The PDK used here is ASAP7 with modified .lib files: the timing, capacitance and power values were changed, while the .lef, .gds and wire RC files are unchanged. All results below are for the modified .lib, and differ from what the original PDK gives.

[src/rtl/pwm_modulator_mc.sv]
// Multi-channel audio PWM modulator.
// Takes 24-bit signed audio beats over AXI-Stream and steers each one by tid
// into that channel's sample FIFO. On every frame tick, each channel pops one
// sample into its hold register. Each channel drives a registered PWM output
// by comparing the held sample against a shared free-running counter. The
// counter is used either as a linear ramp or bit-reversed.
//
// Ports:
//   m_axis_aud_aclk    clock
//   m_axis_aud_areset  synchronous active-high reset
//   m_axis_aud_tvalid  AXIS valid
//   m_axis_aud_tid     channel select; ids >= NUM_CH are accepted and dropped
//   m_axis_aud_tdata   audio word, signed sample in [27:4]
//   m_axis_aud_tready  AXIS ready (no channel FIFO full)
//   pwm_out            per-channel PWM outputs
//   frame_tick         one-cycle pulse at each frame boundary
//   underrun           per-channel pulse, FIFO was empty at the last tick
module pwm_modulator_mc #(
   parameter int unsigned NUM_CH        = 2,
   parameter int unsigned SAMPLE_W      = 16,
   parameter int unsigned FRAME_LEN     = 2268,
   parameter int unsigned FIFO_DEPTH    = 4,
   parameter int unsigned CNT_MODE      = 1,
   parameter int unsigned UNDERRUN_MODE = 0
) (
   input  logic                m_axis_aud_aclk,
   input  logic                m_axis_aud_areset,
   input  logic                m_axis_aud_tvalid,
   input  logic [2:0]          m_axis_aud_tid,
   input  logic [31:0]         m_axis_aud_tdata,
   output logic                m_axis_aud_tready,
   output logic [NUM_CH-1:0]   pwm_out,
   output logic                frame_tick,
   output logic [NUM_CH-1:0]   underrun
);

   localparam int unsigned AW = $clog2(FIFO_DEPTH);
   localparam int unsigned CW = $clog2(FIFO_DEPTH + 1);
   localparam int unsigned TW = $clog2(FRAME_LEN);
   localparam logic [TW-1:0]       TIMER_MAX = TW'(FRAME_LEN - 1);
   localparam logic [SAMPLE_W-1:0] MID_SCALE = SAMPLE_W'(1) << (SAMPLE_W - 1);

   logic                run_q;
   logic [TW-1:0]       timer_q;
   logic [TW-1:0]       timer_d;
   logic [SAMPLE_W-1:0] cnt_q;
   logic [SAMPLE_W-1:0] cnt_rev;
   logic [SAMPLE_W-1:0] cmp;
   logic [SAMPLE_W-1:0] in_sample;

   logic [SAMPLE_W-1:0] fifo_mem   [NUM_CH][FIFO_DEPTH];
   logic [AW-1:0]       wr_ptr     [NUM_CH];
   logic [AW-1:0]       rd_ptr     [NUM_CH];
   logic [CW-1:0]       count_q    [NUM_CH];
   logic [CW-1:0]       count_d    [NUM_CH];
   logic [SAMPLE_W-1:0] sample_reg [NUM_CH];
   logic [NUM_CH-1:0]   push;
   logic [NUM_CH-1:0]   pop;
   logic [NUM_CH-1:0]   empty;
   logic [NUM_CH-1:0]   full_d;

   // Only the retained sample bits are consumed
   wire unused_tdata = ^m_axis_aud_tdata;

   // Signed sample to offset binary: invert the sign bit, keep the top bits
   generate
      if (SAMPLE_W == 1) begin : g_w1
         assign in_sample = ~m_axis_aud_tdata[27];
      end else begin : g_wn
         assign in_sample = {~m_axis_aud_tdata[27], m_axis_aud_tdata[26 -: SAMPLE_W-1]};
      end
   endgenerate

   // Frame timer. run_q holds the timer at FRAME_LEN-1 for the first cycle
   // out of reset, so the first tick lands FRAME_LEN cycles after release.
   always_comb begin
      timer_d = timer_q;
      if (run_q) begin
         timer_d = (timer_q == '0) ? TIMER_MAX : timer_q - TW'(1);
      end
   end

   // Compare value: the linear counter, or the counter with its bits reversed
   always_comb begin
      cnt_rev = '0;
      for (int i = 0; i < int'(SAMPLE_W); i++) begin
         cnt_rev[i] = cnt_q[SAMPLE_W-1-i];
      end
      cmp = (CNT_MODE == 0) ? cnt_q : cnt_rev;
   end

   // Per-channel push/pop decode and next occupancy
   always_comb begin
      for (int c = 0; c < int'(NUM_CH); c++) begin
         push[c]    = m_axis_aud_tvalid && m_axis_aud_tready && (m_axis_aud_tid == 3'(c));
         empty[c]   = (count_q[c] == '0);
         pop[c]     = frame_tick && !empty[c];
         count_d[c] = count_q[c] + CW'(push[c]) - CW'(pop[c]);
         full_d[c]  = (count_d[c] == CW'(FIFO_DEPTH));
      end
   end

   // Timer, counter and frame tick
   always_ff @(posedge m_axis_aud_aclk) begin
      if (m_axis_aud_areset) begin
         run_q      <= 1'b0;
         timer_q    <= TIMER_MAX;
         cnt_q      <= '0;
         frame_tick <= 1'b0;
      end else begin
         run_q      <= 1'b1;
         timer_q    <= timer_d;
         cnt_q      <= cnt_q + SAMPLE_W'(1);
         frame_tick <= (timer_d == '0);
      end
   end

   // FIFO pointers, sample hold registers and outputs
   always_ff @(posedge m_axis_aud_aclk) begin
      if (m_axis_aud_areset) begin
         m_axis_aud_tready <= 1'b0;
         pwm_out           <= '0;
         underrun          <= '0;
         for (int c = 0; c < int'(NUM_CH); c++) begin
            wr_ptr[c]     <= '0;
            rd_ptr[c]     <= '0;
            count_q[c]    <= '0;
            sample_reg[c] <= MID_SCALE;
         end
      end else begin
         m_axis_aud_tready <= ~|full_d;
         for (int c = 0; c < int'(NUM_CH); c++) begin
            count_q[c] <= count_d[c];
            if (push[c]) begin
               wr_ptr[c] <= wr_ptr[c] + AW'(1);
            end
            if (pop[c]) begin
               rd_ptr[c]     <= rd_ptr[c] + AW'(1);
               sample_reg[c] <= fifo_mem[c][rd_ptr[c]];
            end else if (frame_tick && (UNDERRUN_MODE != 0)) begin
               sample_reg[c] <= MID_SCALE;
            end
            underrun[c] <= frame_tick && empty[c];
            pwm_out[c]  <= (sample_reg[c] > cmp);
         end
      end
   end

   // Sample storage, no reset needed
   always_ff @(posedge m_axis_aud_aclk) begin
      for (int c = 0; c < int'(NUM_CH); c++) begin
         if (push[c]) begin
            fifo_mem[c][wr_ptr[c]] <= in_sample;
         end
      end
   end

endmodule

[config.mk]
export PLATFORM = asap7
export DESIGN_NAME = pwm_modulator_mc
export DESIGN_NICKNAME = d
export VERILOG_FILES = /design/src/rtl/pwm_modulator_mc.sv
export SDC_FILE = /design/constraint.sdc
export NUM_CORES = 1
export LEC_CHECK = 0
export BUFFER_PORTS_ARGS = -buffer_cell BUFx2_ASAP7_75t_R
export CORE_MARGIN = 1
export CORE_UTILIZATION = 35
export CORNER = TC
export DETAILED_ROUTE_END_ITERATION = 10
export PLACE_DENSITY_LB_ADDON = 0.3
export SLEW_MARGIN = 40
export SYNTH_ARGS = -nofsm -noshare
export SYNTH_HDL_FRONTEND = slang
export SYNTH_SLANG_ARGS = --single-unit
export TC_NLDM_LIB_FILES = /design/modified/asap7sc7p5t_AO_RVT_TT_nldm_211120.lib /design/modified/asap7sc7p5t_INVBUF_RVT_TT_nldm_220122.lib /design/modified/asap7sc7p5t_OA_RVT_TT_nldm_211120.lib /design/modified/asap7sc7p5t_SIMPLE_RVT_TT_nldm_211120.lib /design/modified/asap7sc7p5t_SEQ_RVT_TT_nldm_220123.lib
[constraint.sdc]
# times in ps, capacitances in fF
create_clock -name m_axis_aud_aclk -period 695 [get_ports m_axis_aud_aclk]
set_input_delay 34.75 -clock m_axis_aud_aclk [delete_from_list [all_inputs] [get_ports m_axis_aud_aclk]]
set_output_delay 34.75 -clock m_axis_aud_aclk [all_outputs]
set_load 2 [all_outputs]
[asap7_excerpts/config.mk]
# Excerpt of asap7/config.mk
# A value set with ?= is a default, which the design's own settings replace.
export DONT_USE_CELLS          = *x1p*_ASAP7* *xp*_ASAP7*
export DONT_USE_CELLS          += SDF* ICG*
export MIN_ROUTING_LAYER       ?= M2
export MIN_CLK_ROUTING_LAYER   ?= M4
export MAX_ROUTING_LAYER       ?= M7
[asap7_excerpts/tech.lef]
# Excerpt of asap7/lef/asap7_tech_1x_201209.lef
LAYER M2
  TYPE ROUTING ;
  DIRECTION HORIZONTAL ;
  WIDTH 0.018 ;
  PITCH 0.045 0.036 ;
END M2
LAYER M3
  TYPE ROUTING ;
  DIRECTION VERTICAL ;
  PITCH 0.036 ;
  WIDTH 0.018 ;
END M3
LAYER M4
  TYPE ROUTING ;
  DIRECTION HORIZONTAL ;
  PITCH 0.048 ;
  WIDTH 0.024 ;
END M4
LAYER M5
  TYPE ROUTING ;
  DIRECTION VERTICAL ;
  PITCH 0.048 ;
  WIDTH 0.024 ;
END M5
LAYER M6
  TYPE ROUTING ;
  DIRECTION HORIZONTAL ;
  PITCH 0.064 ;
  WIDTH 0.032 ;
END M6
LAYER M7
  TYPE ROUTING ;
  DIRECTION VERTICAL ;
  PITCH 0.064 ;
  WIDTH 0.032 ;
  TYPE ROUTING ;
  DIRECTION VERTICAL ;
END M7
# Excerpt of asap7/lef/asap7sc7p5t_28_R_1x_220121a.lef
SITE asap7sc7p5t
  CLASS CORE ;
  SIZE 0.054 BY 0.270 ;
END asap7sc7p5t
[asap7_excerpts/setRC.tcl]
# Excerpt of asap7/setRC.tcl
# kohm/um and fF/um, for estimates until the routed wires are extracted.
set_layer_rc -layer M2 -resistance 4.62311E-02 -capacitance 1.84542E-01
set_layer_rc -layer M3 -resistance 3.63251E-02 -capacitance 1.53955E-01
set_layer_rc -layer M4 -resistance 2.03083E-02 -capacitance 1.89434E-01
set_layer_rc -layer M5 -resistance 1.93005E-02 -capacitance 1.71593E-01
set_layer_rc -layer M6 -resistance 1.18619E-02 -capacitance 1.76146E-01
set_layer_rc -layer M7 -resistance 1.25311E-02 -capacitance 1.47030E-01
set_wire_rc -signal -resistance 3.23151E-02 -capacitance 1.73323E-01
set_wire_rc -clock -resistance 5.13971E-02 -capacitance 1.44549E-01
[asap7_excerpts/modified/cells.lib]
/* modified .lib: these are not the original PDK's values */
/* Excerpt of the modified library that the flow read. Cells: for some kinds of gate, the type with
   the most total area after synthesis of run 1. It also covers part of the worst setup path after
   synthesis of run 1. Delay tables are given for some arcs of that path, cut to the rows and
   columns near its slews and loads. Where several tables fit an arc's edges, the slowest sets its
   delay; tables that set no delay on this path are left out. The other tables are samples, cut to
   their first index points. Units and nominal conditions, the same in each file, are given once.
   Everything else is left out. */
/* /design/modified/asap7sc7p5t_AO_RVT_TT_nldm_211120.lib (modified) */
library (asap7sc7p5t_AO_RVT_TT_nldm_211120) {
  delay_model : table_lookup;
  capacitive_load_unit (1,ff);
  leakage_power_unit : "1pW";
  time_unit : "1ps";
  voltage_unit : "1V";
  nom_voltage : 0.7;
  lu_table_template (delay_template_7x7_x1) {
    variable_1 : input_net_transition;
    variable_2 : total_output_net_capacitance;
  }
  power_lut_template (power_template_7x7_x1) {
    variable_1 : input_transition_time;
    variable_2 : total_output_net_capacitance;
  }
  cell (AO21x1_ASAP7_75t_R) {
    area : 0.08748;
    leakage_power () {
      value : 65.5198;
    }
    pin (Y) {
      direction : output;
      function : "(A1 * A2) + (B)";
      max_capacitance : 46.08;
      timing () {
        related_pin : "A1";
        timing_sense : positive_unate;
        timing_type : combinational;
        cell_rise (delay_template_7x7_x1) {
          index_1 ("5, 10, 20");
          index_2 ("0.72, 1.44");
          values ( \
            "21.0356, 25.1644", \
            "22.4334, 26.5601", \
            "25.0009, 29.132" \
          );
        }
      }
      internal_power () {
        related_pin : "B";
        when : "(!A1 * !A2)";
        rise_power (power_template_7x7_x1) {
          index_1 ("5, 10");
          index_2 ("0.72, 1.44");
          values ( \
            "0.104104, 0.10828", \
            "0.0998194, 0.103759" \
          );
        }
      }
    }
    pin (A1) {
      direction : input;
      capacitance : 0.611627;
      rise_capacitance : 0.611627;
      fall_capacitance : 0.602227;
    }
    pin (A2) {
      direction : input;
      capacitance : 0.627022;
      rise_capacitance : 0.627022;
      fall_capacitance : 0.626571;
    }
    pin (B) {
      direction : input;
      capacitance : 0.627811;
      rise_capacitance : 0.620961;
      fall_capacitance : 0.627811;
    }
  }
}
/* /design/modified/asap7sc7p5t_INVBUF_RVT_TT_nldm_220122.lib (modified) */
library (asap7sc7p5t_INVBUF_RVT_TT_nldm_211120) {
  lu_table_template (delay_template_7x7_x1) {
    variable_1 : input_net_transition;
    variable_2 : total_output_net_capacitance;
  }
  cell (BUFx2_ASAP7_75t_R) {
    area : 0.0729;
    leakage_power () {
      value : 96.8625;
    }
    pin (Y) {
      direction : output;
      function : "A";
      max_capacitance : 92.16;
      timing () {
        related_pin : "A";
        timing_sense : positive_unate;
        timing_type : combinational;
        cell_rise (delay_template_7x7_x1) {
          index_1 ("5, 10, 20");
          index_2 ("1.44, 2.88");
          values ( \
            "25.1945, 30.1272", \
            "27.8392, 32.6683", \
            "32.6453, 37.507" \
          );
        }
      }
    }
    pin (A) {
      direction : input;
      capacitance : 0.480851;
      rise_capacitance : 0.480851;
      fall_capacitance : 0.480807;
    }
  }
  cell (INVx1_ASAP7_75t_R) {
    area : 0.04374;
    leakage_power () {
      value : 39.9039;
    }
    pin (Y) {
      direction : output;
      function : "!A";
      max_capacitance : 46.08;
      timing () {
        related_pin : "A";
        timing_sense : negative_unate;
        timing_type : combinational;
        cell_rise (delay_template_7x7_x1) {
          index_1 ("5, 10");
          index_2 ("0.72, 1.44, 2.88");
          values ( \
            "6.90715, 9.84125, 15.5755", \
            "8.69936, 11.6159, 17.3129" \
          );
        }
      }
    }
    pin (A) {
      direction : input;
      capacitance : 0.657124;
      rise_capacitance : 0.657124;
      fall_capacitance : 0.656826;
    }
  }
}
/* /design/modified/asap7sc7p5t_OA_RVT_TT_nldm_211120.lib (modified) */
library (asap7sc7p5t_OA_RVT_TT_nldm_211120) {
  lu_table_template (delay_template_7x7_x1) {
    variable_1 : input_net_transition;
    variable_2 : total_output_net_capacitance;
  }
  cell (OA211x2_ASAP7_75t_R) {
    area : 0.11664;
    leakage_power () {
      value : 131.51;
    }
    pin (Y) {
      direction : output;
      function : "(A1 * B * C) + (A2 * B * C)";
      max_capacitance : 92.16;
      timing () {
        related_pin : "B";
        timing_sense : positive_unate;
        timing_type : combinational;
        when : "(A1 * A2 * C)";
        cell_fall (delay_template_7x7_x1) {
          index_1 ("10, 20, 40, 80");
          index_2 ("1.44, 2.88");
          values ( \
            "61.1468, 67.8576", \
            "66.6254, 73.3039", \
            "79.2281, 85.8183", \
            "102.352, 109.125" \
          );
        }
      }
    }
    pin (A1) {
      direction : input;
      capacitance : 0.556425;
      rise_capacitance : 0.55076;
      fall_capacitance : 0.556425;
    }
    pin (A2) {
      direction : input;
      capacitance : 0.589275;
      rise_capacitance : 0.588982;
      fall_capacitance : 0.589275;
    }
    pin (B) {
      direction : input;
      capacitance : 0.448946;
      rise_capacitance : 0.448946;
      fall_capacitance : 0.441806;
    }
    pin (C) {
      direction : input;
      capacitance : 0.461078;
      rise_capacitance : 0.461078;
      fall_capacitance : 0.451276;
    }
  }
  cell (OA21x2_ASAP7_75t_R) {
    area : 0.10206;
    pin (Y) {
      direction : output;
      function : "(A1 * B) + (A2 * B)";
      max_capacitance : 92.16;
      timing () {
        related_pin : "A1";
        timing_sense : positive_unate;
        timing_type : combinational;
        cell_fall (delay_template_7x7_x1) {
          index_1 ("10, 20, 40");
          index_2 ("1.44, 2.88, 5.76");
          values ( \
            "41.6939, 47.4654, 57.0012", \
            "45.8831, 51.6477, 61.1894", \
            "53.5164, 59.3211, 68.9308" \
          );
        }
      }
    }
    pin (A1) {
      direction : input;
      capacitance : 0.63234;
      rise_capacitance : 0.623745;
      fall_capacitance : 0.63234;
    }
    pin (A2) {
      direction : input;
      capacitance : 0.666776;
      rise_capacitance : 0.665673;
      fall_capacitance : 0.666776;
    }
    pin (B) {
      direction : input;
      capacitance : 0.652826;
      rise_capacitance : 0.652826;
      fall_capacitance : 0.644227;
    }
  }
  cell (OA31x2_ASAP7_75t_R) {
    area : 0.2187;
    pin (Y) {
      direction : output;
      function : "(A1 * B1) + (A2 * B1) + (A3 * B1)";
      max_capacitance : 92.16;
      timing () {
        related_pin : "A3";
        timing_sense : positive_unate;
        timing_type : combinational;
        cell_fall (delay_template_7x7_x1) {
          index_1 ("5, 10, 20, 40");
          index_2 ("1.44, 2.88");
          values ( \
            "39.352, 45.2227", \
            "41.3762, 47.266", \
            "46.0994, 51.9617", \
            "54.6356, 60.67" \
          );
        }
      }
    }
    pin (A1) {
      direction : input;
      capacitance : 1.0052;
      rise_capacitance : 0.986742;
      fall_capacitance : 1.0052;
    }
    pin (A2) {
      direction : input;
      capacitance : 1.0104;
      rise_capacitance : 0.99379;
      fall_capacitance : 1.0104;
    }
    pin (A3) {
      direction : input;
      capacitance : 1.21255;
      rise_capacitance : 1.21255;
      fall_capacitance : 1.21087;
    }
    pin (B1) {
      direction : input;
      capacitance : 0.572052;
      rise_capacitance : 0.572052;
      fall_capacitance : 0.563216;
    }
  }
}
/* /design/modified/asap7sc7p5t_SIMPLE_RVT_TT_nldm_211120.lib (modified) */
library (asap7sc7p5t_SIMPLE_RVT_TT_nldm_211120) {
  lu_table_template (delay_template_7x7_x1) {
    variable_1 : input_net_transition;
    variable_2 : total_output_net_capacitance;
  }
  power_lut_template (power_template_7x7_x1) {
    variable_1 : input_transition_time;
    variable_2 : total_output_net_capacitance;
  }
  cell (AND3x1_ASAP7_75t_R) {
    area : 0.08748;
    leakage_power () {
      value : 89.6764;
    }
    pin (Y) {
      direction : output;
      function : "(A * B * C)";
      max_capacitance : 46.08;
      timing () {
        related_pin : "A";
        timing_sense : positive_unate;
        timing_type : combinational;
        cell_rise (delay_template_7x7_x1) {
          index_1 ("5, 10");
          index_2 ("0.72, 1.44, 2.88");
          values ( \
            "22.9984, 26.9699, 33.7619", \
            "24.359, 28.3801, 35.0942" \
          );
        }
      }
    }
    pin (A) {
      direction : input;
      capacitance : 0.513087;
      rise_capacitance : 0.512519;
      fall_capacitance : 0.513087;
    }
    pin (B) {
      direction : input;
      capacitance : 0.481123;
      rise_capacitance : 0.481123;
      fall_capacitance : 0.470758;
    }
    pin (C) {
      direction : input;
      capacitance : 0.480492;
      rise_capacitance : 0.480492;
      fall_capacitance : 0.469171;
    }
  }
  cell (MAJx2_ASAP7_75t_R) {
    area : 0.13122;
    leakage_power () {
      value : 121.917;
    }
    pin (Y) {
      direction : output;
      function : "(A * B) + (A * C) + (B * C)";
      max_capacitance : 92.16;
      timing () {
        related_pin : "A";
        timing_sense : positive_unate;
        timing_type : combinational;
        cell_rise (delay_template_7x7_x1) {
          index_1 ("5, 10, 20");
          index_2 ("1.44, 2.88");
          values ( \
            "27.9123, 32.8653", \
            "29.8124, 34.7555", \
            "33.9788, 38.9025" \
          );
        }
      }
    }
    pin (A) {
      direction : input;
      capacitance : 0.45419;
      rise_capacitance : 0.453913;
      fall_capacitance : 0.45419;
    }
    pin (B) {
      direction : input;
      capacitance : 0.85706;
      rise_capacitance : 0.850265;
      fall_capacitance : 0.85706;
    }
    pin (C) {
      direction : input;
      capacitance : 0.728848;
      rise_capacitance : 0.728848;
      fall_capacitance : 0.728215;
    }
  }
  cell (NAND2x1_ASAP7_75t_R) {
    area : 0.08748;
    leakage_power () {
      value : 74.8131;
    }
    pin (Y) {
      direction : output;
      function : "(!A) + (!B)";
      max_capacitance : 46.08;
      timing () {
        related_pin : "A";
        timing_sense : negative_unate;
        timing_type : combinational;
        cell_rise (delay_template_7x7_x1) {
          index_1 ("5, 10, 20");
          index_2 ("0.72, 1.44, 2.88");
          values ( \
            "9.23562, 11.8738, 17.0193", \
            "10.7623, 13.4871, 18.6154", \
            "14.0181, 16.6915, 21.8834" \
          );
        }
      }
      internal_power () {
        related_pin : "B";
        rise_power (power_template_7x7_x1) {
          index_1 ("5, 10, 20");
          index_2 ("0.72, 1.44");
          values ( \
            "0.306354, 0.318541", \
            "0.294302, 0.30385", \
            "0.282379, 0.289644" \
          );
        }
      }
    }
    pin (A) {
      direction : input;
      capacitance : 1.01989;
      rise_capacitance : 1.01989;
      fall_capacitance : 0.98259;
    }
    pin (B) {
      direction : input;
      capacitance : 1.02004;
      rise_capacitance : 1.01851;
      fall_capacitance : 1.02004;
    }
  }
  cell (NOR2x1_ASAP7_75t_R) {
    area : 0.08748;
    leakage_power () {
      value : 45.9552;
    }
    pin (Y) {
      direction : output;
      function : "(!A * !B)";
      max_capacitance : 46.08;
      timing () {
        related_pin : "A";
        timing_sense : negative_unate;
        timing_type : combinational;
        cell_rise (delay_template_7x7_x1) {
          index_1 ("5, 10, 20");
          index_2 ("0.72, 1.44, 2.88");
          values ( \
            "13.1046, 17.066, 24.8702", \
            "15.2276, 19.2204, 27.0651", \
            "18.5984, 23.0413, 30.9281" \
          );
        }
      }
    }
    pin (A) {
      direction : input;
      capacitance : 0.771047;
      rise_capacitance : 0.742082;
      fall_capacitance : 0.771047;
    }
    pin (B) {
      direction : input;
      capacitance : 0.783229;
      rise_capacitance : 0.783229;
      fall_capacitance : 0.781327;
    }
  }
  cell (OR3x1_ASAP7_75t_R) {
    area : 0.08748;
    leakage_power () {
      value : 83.9685;
    }
    pin (Y) {
      direction : output;
      function : "(A) + (B) + (C)";
      max_capacitance : 46.08;
      timing () {
        related_pin : "A";
        timing_sense : positive_unate;
        timing_type : combinational;
        cell_rise (delay_template_7x7_x1) {
          index_1 ("5, 10");
          index_2 ("0.72, 1.44, 2.88");
          values ( \
            "14.103, 17.3469, 23.5115", \
            "15.8792, 19.117, 25.2914" \
          );
        }
      }
    }
    pin (A) {
      direction : input;
      capacitance : 0.65066;
      rise_capacitance : 0.65066;
      fall_capacitance : 0.648353;
    }
    pin (B) {
      direction : input;
      capacitance : 0.608368;
      rise_capacitance : 0.595917;
      fall_capacitance : 0.608368;
    }
    pin (C) {
      direction : input;
      capacitance : 0.608683;
      rise_capacitance : 0.59507;
      fall_capacitance : 0.608683;
    }
  }
  cell (XNOR2x2_ASAP7_75t_R) {
    area : 0.16038;
    leakage_power () {
      value : 101.711;
    }
    pin (Y) {
      direction : output;
      function : "(A * B) + (!A * !B)";
      max_capacitance : 92.16;
      timing () {
        related_pin : "A";
        timing_sense : negative_unate;
        timing_type : combinational;
        when : "!B";
        cell_fall (delay_template_7x7_x1) {
          index_1 ("40, 80, 160, 320");
          index_2 ("1.44, 2.88");
          values ( \
            "66.9605, 72.5722", \
            "77.0741, 82.6646", \
            "91.2364, 96.8431", \
            "110.505, 116.143" \
          );
        }
      }
    }
    pin (A) {
      direction : input;
      capacitance : 0.933749;
      rise_capacitance : 0.929657;
      fall_capacitance : 0.933749;
    }
    pin (B) {
      direction : input;
      capacitance : 0.902734;
      rise_capacitance : 0.902734;
      fall_capacitance : 0.802339;
    }
  }
}
/* /design/modified/asap7sc7p5t_SEQ_RVT_TT_nldm_220123.lib (modified) */
library (asap7sc7p5t_SEQ_RVT_TT_nldm_220123) {
  lu_table_template (delay_template_7x7) {
    variable_1 : input_net_transition;
    variable_2 : total_output_net_capacitance;
  }
  power_lut_template (passive_power_template_7x1) {
    variable_1 : input_transition_time;
  }
  cell (DFFHQNx1_ASAP7_75t_R) {
    area : 0.2916;
    leakage_power () {
      value : 140.14;
    }
    pin (QN) {
      direction : output;
      function : "IQN";
      max_capacitance : 46.08;
      timing () {
        related_pin : "CLK";
        timing_sense : non_unate;
        timing_type : rising_edge;
        cell_rise (delay_template_7x7) {
          index_1 ("5, 10");
          index_2 ("2.88, 5.76");
          values ( \
            "97.8996, 119.724", \
            "100.742, 122.563" \
          );
        }
      }
    }
    pin (CLK) {
      direction : input;
      capacitance : 0.550694;
      rise_capacitance : 0.550382;
      fall_capacitance : 0.550694;
      internal_power () {
        when : "(!D * !QN)";
        fall_power (passive_power_template_7x1) {
          index_1 ("5, 10");
          values ( \
            "0.608267, 0.604629" \
          );
        }
      }
    }
    pin (D) {
      direction : input;
      capacitance : 0.648234;
      rise_capacitance : 0.648234;
      fall_capacitance : 0.644619;
    }
    ff (IQN,IQNN) {
      clocked_on : "CLK";
      next_state : "!D";
    }
  }
}
Results with the modified .lib:
== Word-level counts from Yosys, hierarchy flattened ==
Memory sizes are Yosys's and may differ from the RTL's.
Index checks and enable logic that the tools add are counted.
Cells by class
  equality and inequality tests: 3
  add/sub/neg operators: 10
  bitwise operators: 13
  reductions and logical operators: 19
  $lt $le $gt $ge: 8
  muxes and demuxes: 40
Operators with widths (count)
  $mux W64: 4
  $mux W16: 8
  $bmux W16 S2: 2
  $demux W16 S2: 2
  $reduce_or A64 Y1: 1
  $gt A16 B16 Y1: 2
  $logic_not A12 Y1: 2
  $mux W12: 2
  $add A16 B1 Y16 const B: 1
  $mux W1: 16
  $ge A3 B3 Y1 const B: 4
  $not A2 Y3: 4
  $sub A12 B1 Y12 const B: 1
  $logic_and A1 B1 Y1: 9
  $logic_not A3 Y1: 3
  $add A2 B1 Y2 const B: 4
  $mux W2: 4
  $or A1 B1 Y1: 8
  $add A3 B1 Y3: 2
  $eq A3 B3 Y1 const B: 2
  $lt A3 B1 Y1 const B: 2
  $mux W3: 2
  $sub A3 B1 Y3: 2
  $eq A3 B1 Y1 const B: 1
  3 further kinds: 5
Storage, ports and cells
  output and inout port bits: 6
  RAM bits: 174
  word-level logic and storage cells: 105
  register bits: 35
  input port bits: 38
  memories: 5
Memory list
  fifo_mem: words 2, width 64, read ports 2, clocked after Yosys merged registers in 0, wr ports 1, line 51  | logic [SAMPLE_W-1:0] fifo_mem [NUM_CH][FIFO_DEPTH];
  sample_reg: words 2, width 16, read ports 2, clocked after Yosys merged registers in 0, wr ports 2, line 56  | logic [SAMPLE_W-1:0] sample_reg [NUM_CH];
  count_q: words 2, width 3, read ports 2, clocked after Yosys merged registers in 0, wr ports 2, line 54  | logic [CW-1:0] count_q [NUM_CH];
  rd_ptr: words 2, width 2, read ports 2, clocked after Yosys merged registers in 0, wr ports 2, line 53  | logic [AW-1:0] rd_ptr [NUM_CH];
  wr_ptr: words 2, width 2, read ports 2, clocked after Yosys merged registers in 0, wr ports 2, line 52  | logic [AW-1:0] wr_ptr [NUM_CH];

== Depth between registers and ports, before layout ==
Gate-level depths: netlist of run 1.
  depth in word-level cells: 8
  depth in mapped cells: 9
  depth with buffers taken out: 9

== Worst setup path before layout of run 1 ==
OpenSTA, ideal clock, no wires.
  path type: flip-flop to flip-flop
  start point: register cnt_q[9]
  end point: register pwm_out[0]
  buffers on the path: 0
  data required time: 681.7 ps
  arrival: 464.7 ps
  setup slack: 217.0 ps
  cell stages (with the launch flop): 7
  library setup time: 13.3 ps
  clock period less this slack: 478.0 ps
  path through: DFFHQNx1 > XNOR2x2 > OA211x2 > OA211x2 > OA211x2 > OA21x2 > OA31x2
On the way
  longest elaborated chain between the ends: 1
RTL lines
  start, declared: line 46  | logic [SAMPLE_W-1:0] cnt_q;
  start signal, assigned: line 113  | cnt_q <= cnt_q + SAMPLE_W'(1);
  $gt A16 B16 Y1: line 144  | pwm_out[c] <= (sample_reg[c] > cmp);
  end signal, assigned by index: line 144
  end, declared: line 32  | output logic [NUM_CH-1:0] pwm_out,
Every way passes these cells.
A chain may end at the register's enable or synchronous reset.

== Worst setup path after layout of run 1 ==
  start point: register cnt_q[8]
  end point: register pwm_out[1]
The elaborated chain is that of the path after synthesis.

== Use of the excerpt's cells after synthesis of run 1 ==
Cells by type
  DFFHQNx1: count 209, area 60.944 µm²
  NAND2x1: count 139, area 12.160 µm²
  AO21x1: count 113, area 9.885 µm²
  OA211x2: count 73, area 8.515 µm²
  NOR2x1: count 92, area 8.048 µm²
  BUFx2: count 87, area 6.342 µm²
  OA21x2: count 61, area 6.226 µm²
  XNOR2x2: count 37, area 5.934 µm²
  INVx1: count 124, area 5.424 µm²
  AND3x1: count 51, area 4.461 µm²
  OR3x1: count 31, area 2.712 µm²
  MAJx2: count 8, area 1.050 µm²
  OA31x2: count 1, area 0.219 µm²
  other types (26): count 98, area 12.145 µm²
  total: count 1124, area 144.065 µm²

== Worst setup path after synthesis of run 1, arc by arc ==
OpenSTA, ideal clock, no wires.
Launch
  path type: flip-flop to flip-flop
  launch clock arrival: 0.0 ps
Arc by arc
  DFFHQNx1: timing arc CLK->QN, edge in and out rise->rise, input transition 0.0 ps, fanout 6, load 4.81 fF, arc delay 109.7 ps
  XNOR2x2: timing arc A->Y, edge in and out rise->fall, input transition 86.9 ps, fanout 1, load 0.44 fF, arc delay 74.4 ps
  OA211x2: timing arc B->Y, edge in and out fall->fall, input transition 15.6 ps, fanout 2, load 1.04 fF, arc delay 62.4 ps
  OA211x2: timing arc B->Y, edge in and out fall->fall, input transition 23.6 ps, fanout 2, load 0.89 fF, arc delay 66.4 ps
  OA211x2: timing arc B->Y, edge in and out fall->fall, input transition 22.7 ps, fanout 1, load 0.63 fF, arc delay 64.6 ps
  OA21x2: timing arc A1->Y, edge in and out fall->fall, input transition 21.3 ps, fanout 1, load 1.21 fF, arc delay 45.5 ps
  OA31x2: timing arc A3->Y, edge in and out fall->fall, input transition 17.7 ps, fanout 1, load 0.64 fF, arc delay 41.8 ps
At the end point
  arrival: 464.7 ps
  data required time: 681.7 ps
  setup slack: 217.0 ps

Results with the modified .lib:
==> out/qor.txt, run 1 <==
status -> finished, final reports clean
Via density -> 6.76
Reg clk slew, reported paths -> 23 ps
GRT overflow -> 0
worst hold path class -> in2reg
clk sinks -> 209
chip width -> 22.3 µm
crit path DAT -> 663 ps
Critical Path End Type -> flip-flop
dpl ws -> 188 ps
Ys Warns -> 1
Slowest-stage cell, CP -> DFFHQNx1
Area after DPL -> 145 µm²
skew final -> 11.8 ps
Root Buffer -> BUFx4
Fin. Hold Viols -> 0
XOR/XNOR share of the synthesized area -> 0.0549
Routed WL -> 2660 µm
largest net degree at the start of global routing -> 55
Worst path max stage delay -> 136 ps
Die H -> 22.3 µm
Worst-Skew Late Latency -> 153 ps
HPWL Detailed -> 1710 µm
total core area -> 405 µm²
Rel. slew slack -> 0.421
Worst EP required -> 840 ps
f_max -> 1930 MHz
sequential area share after synthesis -> 0.423
cell count after synthesis -> 1124
P per Cell Area -> 6150 nW/µm²
crit-path most repeated cell -> OA211x2
nets -> 1228
fin worst setup slack -> 178 ps
Synth area leader -> DFFHQNx1
DRC -> 0
first-pass GRT wire length -> 4280 µm
Layout area overhead -> 9.82%
cell family with most CP delay -> compound AO/OA/AOI/OAI gates
total setup buffers inserted after CTS -> 0
Critical path buffers and inverters -> 0
Avg WL per Cell -> 1.96 µm
Final Max Tran Viols -> 0
LEAKAGE -> 105 nW
crit path kind -> reg2reg
starting density of the core -> 0.356
ratio of cells with drive above 1 in the final layout -> 0.336
worst-path cell chain -> XNOR2x1 > OA211x2 > OA211x2 > OA211x2 > OA21x2 > OA211x2
DR iter-0 viols -> 185
IO buf count -> 27
vias in the first global route -> 8515
Finished Layout Cells -> 1356
Filler Cell Count -> 1992
Die Area -> 497 µm²
Synth top area share -> 0.423
fin crit share -> 0.745
number of diodes -> 0
post-synth cell types -> 39
post-synthesis compound-gate area fraction -> 0.195
most frequent cells in the layout -> DFFHQNx1 (206), NAND2x1 (139), INVx1 (124)
most common cell after layout, fill and taps aside -> DFFHQNx1
max reg flops -> 128
Hold Worst Slack -> 9.64 ps
RSZ-0062 raised after global routing -> false
largest family of logic cells by synthesized area -> simple AND/OR/NAND/NOR gates
FF+latch count, synth -> 209
CTS Buf Count -> 29
area share of fa/ha/maj cells after synthesis -> 0.0111
Clock Tree Buf Depth -> 3
Simple-Gate Fraction of Synth Area -> 0.225
Inst Count DP -> 1225
DRT antenna net count -> 0
Max Fanout on Critical Path -> 7
post-route cell area -> 158 µm²
RD Place Congestion -> 0.540
via count -> 9173
IO Pins -> 44
setup TNS -> 0 ps
mapped cell area -> 144 µm²
Worst-Margin Slew -> 185 ps
# setup viols final -> 0
# rows -> 74
total global-route track usage -> 0.0649
syn nets -> 1164
synthesized area per cell -> 0.128 µm²
crit path launch type -> flip-flop
TritonCTS clock tree -> built
H-tree depth -> 1
VDD IR max -> 1880 µV
min Tclk post-route -> 517 ps
Max-Cap Viols -> 0
Synth area leaders -> DFFHQNx1 (42%), NAND2x1 (8.4%), AO21x1 (6.9%)
DRT Pass-1 Iters -> 3
-- repair_timing --
action                    in CTS  in global routing
hold buffers                  79                  1
hold endpoints to repair     186                  1
resized for setup              0                  0
-- Yosys cell counts --
master	count
XNOR2x1	3
AO21x1	113
OR5x1	3
AO221x2	1
NAND2x1	139
AND5x1	6
AND3x1	51
OAI21x1	9
BUFx6f	2
NOR2x1	92
BUFx12f	2
OAI22x1	1
OR2x2	6
FAx1	2
OR3x1	31
OR4x1	2
OA21x2	61
OA211x2	73
BUFx2	87
AOI21x1	2
AO32x1	1
INVx1	124
OA31x2	1
XOR2x2	9
XNOR2x2	37
AOI211x1	2
AND3x2	1
AOI221x1	2
DFFHQNx1	209
MAJx3	1
NOR3x1	2
MAJx2	8
AND4x1	5
AND2x2	27
AOI22x1	3
AO22x1	3
INVx8	1
BUFx12	1
INVx2	1
-- through the flow --
stage	utilization	total power, W
finish	0.391	0.000974
floorplan	-	0.000519
global route	0.391	0.000997
detailed placement	0.359	0.000526
global placement	0.356	0.000526
CTS	0.391	0.000978
-- cell families (layout without fill, tap and decap cells) --
group,Yosys count,after routing
simple gates,365,365
compound gates,272,272
buf+inv,218,302
flops,209,209
xor+xnor,49,49
fa+ha+maj,11,11
-- per-layer routing --
metal  routed length [µm]  global-route usage  vias to the layer above
M1                      -                   -                     3789
M2                   1220               0.161                     5035
M3                   1240               0.128                      300
M4                    149              0.0153                       49
M5                     54              0.0110                        0
M6                      0                   0                        0
M7                      0                   0                        -
-- final timing paths --
kind | startpoint | slack (ps) | endpoint | cells past startpoint
max | cnt_q[8] | 178 | pwm_out[1] | 6
min | m_axis_aud_tdata[23] | 10 | fifo_mem[0][11] | 5
max reg2reg | cnt_q[8] | 178 | pwm_out[1] | 6
min reg2reg | sample_reg[0][5] | 94 | sample_reg[0][5] | 2
-- area by class of cell --
| cell class | count | area, µm² | area share |
|---|---|---|---|
| Tap cell | 148 | 4.32 | 0.0273 |
| Clock buffer | 50 | 7.12 | 0.0450 |
| Multi-Input combinational cell | 697 | 70.1 | 0.443 |
| Sequential cell | 209 | 61.0 | 0.386 |
| Timing Repair Buffer | 125 | 9.96 | 0.0629 |
| Inverter | 126 | 5.63 | 0.0356 |
| Clock inverter | 1 | 0.0729 | 0.000461 |
-- tightest hold or removal path: cells and delay by family --
kind,cells,cell delay [ps]
AO/OA/AOI/OAI,1,35
buffers and inverters,4,115
-- power breakdown --
part           switching, W  internal [W]  leakage (nW)   total, W
sequential        0.0000161      0.000409          28.0   0.000425
clock              0.000139      0.000312          6.76   0.000451
combinational     0.0000329     0.0000645          70.3  0.0000975
Note: power is estimated with default switching activity, not from simulation.
==> run 2, diff against run 1 <==
clock period = 465 ps   (was 695 ps; I/O delays follow)
Results with the modified .lib:
==> out/qor.txt, run 2 (synthesis gave the netlist of run 1 again) <==
largest net degree at the start of global routing -> 45
Die Area -> 497 µm²
min Tclk post-route -> 472 ps
GRT overflow -> 0
total global-route track usage -> 0.0699
most common cell after layout, fill and taps aside -> DFFHQNx1
IO buf count -> 27
most frequent cells in the layout -> DFFHQNx1 (207), NAND2x1 (139), BUFx2 (126)
LEAKAGE -> 112 nW
Routed WL -> 2860 µm
fin crit share -> 1.02
TritonCTS clock tree -> built
# setup viols final -> 2
worst hold path class -> in2reg
Psw -> 0.000282 W
Finished Layout Cells -> 1412
skew final -> 12.8 ps
Max Fanout on Critical Path -> 3
fin worst setup slack -> -7.38 ps
worst-path cell chain -> XNOR2x2 > OA211x2 > OA211x2 > OA211x2 > OA21x2 > OA31x2
via count -> 9475
dpl ws -> -9.01 ps
ratio of cells with drive above 1 in the final layout -> 0.366
Multi-input gate area -> 70.1 µm²
Max-Cap Viols -> 0
crit path kind -> reg2reg
f_max -> 2120 MHz
VDD IR max -> 3050 µV
Core Util, Final -> 0.402
switching part of the total -> 0.193
Fin. Hold Viols -> 0
routed wl M4 -> 166 µm
Avg WL per Cell -> 2.02 µm
DR iter-0 viols -> 181
Worst-Margin Slew -> 151 ps
Worst path max stage delay -> 109 ps
CTS Buf Count -> 29
DRC -> 0
failing checks -> negative setup slack
wire length on M2 -> 1290 µm
Final Max Tran Viols -> 0
Clock Tree Buf Depth -> 3
RSZ-0062 raised after global routing -> true
Die H -> 22.3 µm
IO Pins -> 44
Inst Count DP -> 1255
Rel. slew slack -> 0.527
HPWL Detailed -> 1870 µm
WL M3 -> 1340 µm
Logic pwr share -> 0.104
DRT antenna net count -> 0
Critical Path End Type -> flip-flop
Layout area overhead -> 13.0%
number of diodes -> 0
Filler Cell Count -> 1935
clk sinks -> 209
Reg clk slew, reported paths -> 24 ps
chip width -> 22.3 µm
nets -> 1283
DRT Pass-1 Iters -> 4
P per Cell Area -> 8970 nW/µm²
starting density of the core -> 0.356
crit path DAT -> 617 ps
total core area -> 405 µm²
crit path launch type -> flip-flop
max reg flops -> 128
Worst-Skew Late Latency -> 156 ps
FF+latch area -> 61.0 µm²
clock network power share -> 0.463
first-pass GRT wire length -> 4530 µm
crit-path most repeated cell -> OA211x2
Flop pwr share -> 0.434
vias in the first global route -> 8792
Slowest-stage cell, CP -> DFFHQNx1
H-tree depth -> 1
Int Power -> 0.00118 W
Root Buffer -> BUFx4
# rows -> 74
Via density -> 6.71
status -> finished, violations left
RD Place Congestion -> 0.553
Power Total -> 0.00146 W
Worst EP required -> 609 ps
==> run 2: cell count changes in the layout (fill, tap and decap cells not counted), sizes merged <==
cell | before | now
BUF | 175 | 230
INV | 127 | 128
==> run 2: cell type report <==
type	count	share of cell area
clock buffer	50	0.0437
clock inverter	2	0.000806
inverter	126	0.0346
multi-input combinational	697	0.431
sequential	209	0.375
tap	148	0.0265
timing repair buffer	180	0.0893
==> run 2: timing repair <==
action                                 CTS  global route
resized for setup                        2             1
hold buffers                            96             0
setup buffers                            2             7
setup endpoints to repair                2             4
endpoints found under the hold margin  184             0
pin swaps                                5             4
==> run 2: through the flow <==
stage | hold WS [ps] | TNS (ps) | area, µm²
after floorplan | 52.3 | -13.7 | 144
after CTS | 3.19 | -22.8 | 162
after global routing | 2.95 | -30.5 | 163
after detailed placement | 81.0 | -13.9 | 148
final | 8.00 | -13.4 | 163
after global placement | 80.7 | -11.2 | 148
==> run 2: final timing paths <==
kind | end | cells after the start | slack, ps | from
worst max-delay path | pwm_out[0] | 6 | -7 | cnt_q[9]
worst min-delay path | m_axis_aud_tready | 5 | 8 | m_axis_aud_areset
worst max register to register | pwm_out[0] | 6 | -7 | cnt_q[9]
worst min register to register | sample_reg[0][9] | 2 | 93 | sample_reg[0][9]
==> run 2: critical path: cells and delay by family (launching register included) <==
kind | cells | cell delay [ps]
flops | 1 | 109
compound gates | 5 | 286
xor+xnor | 1 | 67
==> run 2: layer usage <==
metal / vias up / share of wire / global-route usage
M1: 3900 / - / -
M2: 5224 / 0.45 / 0.175
M3: 307 / 0.47 / 0.138
M4: 44 / 0.058 / 0.0148
M5: 0 / 0.020 / 0.0118
M6: 0 / 0 / 0
M7: - / 0 / 0
==> run 2: power by group through the flow <==
| stage | sequential (W) | clock, W | combinational, W |
|---|---|---|---|
| after global placement | 0.000658 | 0 | 0.000130 |
| after floorplan | 0.000656 | 0 | 0.000121 |
| after global routing | 0.000636 | 0.000702 | 0.000159 |
| after detailed placement | 0.000658 | 0 | 0.000130 |
| final | 0.000634 | 0.000676 | 0.000151 |
| after CTS | 0.000634 | 0.000683 | 0.000151 |
==> run 3, diff against run 2 <==
--- a/config.mk
+++ b/config.mk
@@ -8,5 +8,5 @@
 export BUFFER_PORTS_ARGS = -buffer_cell BUFx2_ASAP7_75t_R
 export CORE_MARGIN = 1
-export CORE_UTILIZATION = 35
+export CORE_UTILIZATION = 30
 export CORNER = TC
 export DETAILED_ROUTE_END_ITERATION = 10
==> constraint.sdc (replaced) <==
# times in ps, capacitances in fF
create_clock -name m_axis_aud_aclk -period 465 [get_ports m_axis_aud_aclk]
set_input_delay 46.5 -clock m_axis_aud_aclk [delete_from_list [all_inputs] [get_ports m_axis_aud_aclk]]
set_output_delay 46.5 -clock m_axis_aud_aclk [all_outputs]
set_load 2 [all_outputs]
Results with the modified .lib:
==> out/qor.txt, run 3 (synthesis gave the netlist of run 1 again) <==
Worst path max stage delay -> 119 ps
RR Startpoint -> cnt_q[8]
cell family with most CP delay -> compound AO/OA/AOI/OAI gates
worst-path cell chain -> XNOR2x1 > OA211x2 > OA211x2 > OA211x2 > OA21x2 > OA211x2
Critical Path End Type -> flip-flop
via count -> 8976
Via density -> 6.69
Critical path buffers and inverters -> 0
Worst-Margin Slew -> 162 ps
failing checks -> negative setup slack
Reg clk slew, reported paths -> 24 ps
DRT Pass-1 Iters -> 3
DRT antenna net count -> 0
VDD IR max -> 6820 µV
crit-path most repeated cell -> OA211x2
skew final -> 11.3 ps
chip width -> 23.9 µm
Max Fanout on Critical Path -> 4
Slowest-stage cell, CP -> DFFHQNx1
Max-Cap Viols -> 0
status -> finished, violations left
Inst Count DP -> 1267
worst hold path depth -> 3
LEAKAGE -> 108 nW
most common cell after layout, fill and taps aside -> DFFHQNx1
Core Util, Final -> 0.336
Rel. slew slack -> 0.492
clk sinks -> 209
Worst EP required -> 586 ps
P per Cell Area -> 9240 nW/µm²
post-CTS sizing -> 0
Routed WL -> 2790 µm
worst hold path class -> in2reg
RD Place Congestion -> 0.542
Fin. Hold Viols -> 0
total global-route track usage -> 0.0589
most frequent cells in the layout -> DFFHQNx1 (207), NAND2x1 (139), INVx1 (124)
crit path launch type -> flip-flop
HPWL Detailed -> 1830 µm
H-tree depth -> 1
number of diodes -> 0
IO buf count -> 27
ratio of cells with drive above 1 in the final layout -> 0.321
GRT overflow -> 0
Layout area overhead -> 10.1%
DRC -> 0
Worst-Skew Late Latency -> 128 ps
RSZ-0062 raised after global routing -> true
# rows -> 80
Final Max Tran Viols -> 0
Clock Tree Buf Depth -> 3
fin crit share -> 1.04
Avg WL per Cell -> 2.08 µm
starting density of the core -> 0.305
fin worst setup slack -> -18.3 ps
f_max -> 2070 MHz
IO Pins -> 44
Die Area -> 572 µm²
total core area -> 472 µm²
first-pass GRT wire length -> 4310 µm
# setup viols final -> 2
Filler Cell Count -> 2169
Worst Reg-to-Reg Cells -> 6
DR iter-0 viols -> 173
Die H -> 23.9 µm
crit path DAT -> 605 ps
Finished Layout Cells -> 1342
worst hold endpoint -> sample_reg[0][15]
nets -> 1213
CTS Buf Count -> 15
largest net degree at the start of global routing -> 45
min Tclk post-route -> 483 ps
worst r2r dst -> pwm_out[1]
R2R Setup Slk -> -18 ps
crit path kind -> reg2reg
Root Buffer -> BUFx8
hold_sp -> m_axis_aud_areset
max reg flops -> 128
TritonCTS clock tree -> built
vias in the first global route -> 8197
-- run 3: changes by cell type in the layout (fill, tap and decap cells not counted), moves of 3 or more --
cell     change
BUFx8       -23
BUFx16f     +12
BUFx2       -53
BUFx3       -19
BUFx4        -3
BUFx24       +3
-- run 3: cell type report --
cell class / instances / area, µm² / share of cell area
Clock buffer: 20 / 6.09 / 0.0384
Clock inverter: 6 / 0.787 / 0.00496
Inverter: 126 / 5.63 / 0.0355
Multi-Input combinational cell: 697 / 70.1 / 0.442
Sequential cell: 209 / 61.0 / 0.385
Tap cell: 160 / 4.67 / 0.0294
Timing Repair Buffer: 124 / 10.3 / 0.0650
-- run 3: timing repair --
item                                    4_1_cts  5_1_grt
hold endpoints to repair                    135        0
setup buffers                                 1        2
pin swaps                                     2        3
hold buffers                                 46        0
endpoints found under the setup margin        2        3
-- run 3: worst min-delay path: stages --
cell    delay [ps]
BUFx2           22
BUFx2           49
AO21x1          38
-- run 3: worst max path at each step --
stage,startpoint,end,slack [ps],cells after the start
global placement,cnt_q[8],pwm_out[1],-20,6
global route,cnt_q[8],pwm_out[1],-26,6
finish,cnt_q[8],pwm_out[1],-18,6
detailed placement,cnt_q[8],pwm_out[1],-23,6
floorplan,cnt_q[9],pwm_out[0],-10,6
CTS,cnt_q[8],pwm_out[1],-21,6
-- run 3: through the flow --
| stage | hold WS (ps) | instance area, µm² | setup slack (ps) | TNS, ps | total power, W |
|---|---|---|---|---|---|
| 2_1_floorplan | 75.5 | 144 | -9.53 | -13.7 | 0.000776 |
| 3_3_place_gp | 94.6 | 148 | -20.0 | -31.5 | 0.000787 |
| 3_5_place_dp | 94.1 | 148 | -22.6 | -35.1 | 0.000788 |
| 4_1_cts | 8.79 | 158 | -21.1 | -41.8 | 0.00147 |
| 5_1_grt | 8.98 | 159 | -25.7 | -51.8 | 0.00150 |
| 6_report | 10.6 | 159 | -18.3 | -35.5 | 0.00147 |
-- run 3: power breakdown --
part / leakage (nW) / total, W / switching [W] / internal, W
Clock: 7.38 / 0.000692 / 0.000222 / 0.000469
Combinational: 72.7 / 0.000139 / 0.0000494 / 0.0000898
Sequential: 28.0 / 0.000635 / 0.0000234 / 0.000612
-- run 3: per-layer routing --
layer / track usage / vias up / part of all wire / wire length [µm]
M1: - / 3748 / - / -
M2: 0.146 / 4939 / 0.45 / 1260
M3: 0.119 / 260 / 0.48 / 1340
M4: 0.0124 / 29 / 0.054 / 149
M5: 0.00858 / 0 / 0.015 / 42
M6: 0 / 0 / 0 / 0
M7: 0 / - / 0 / 0
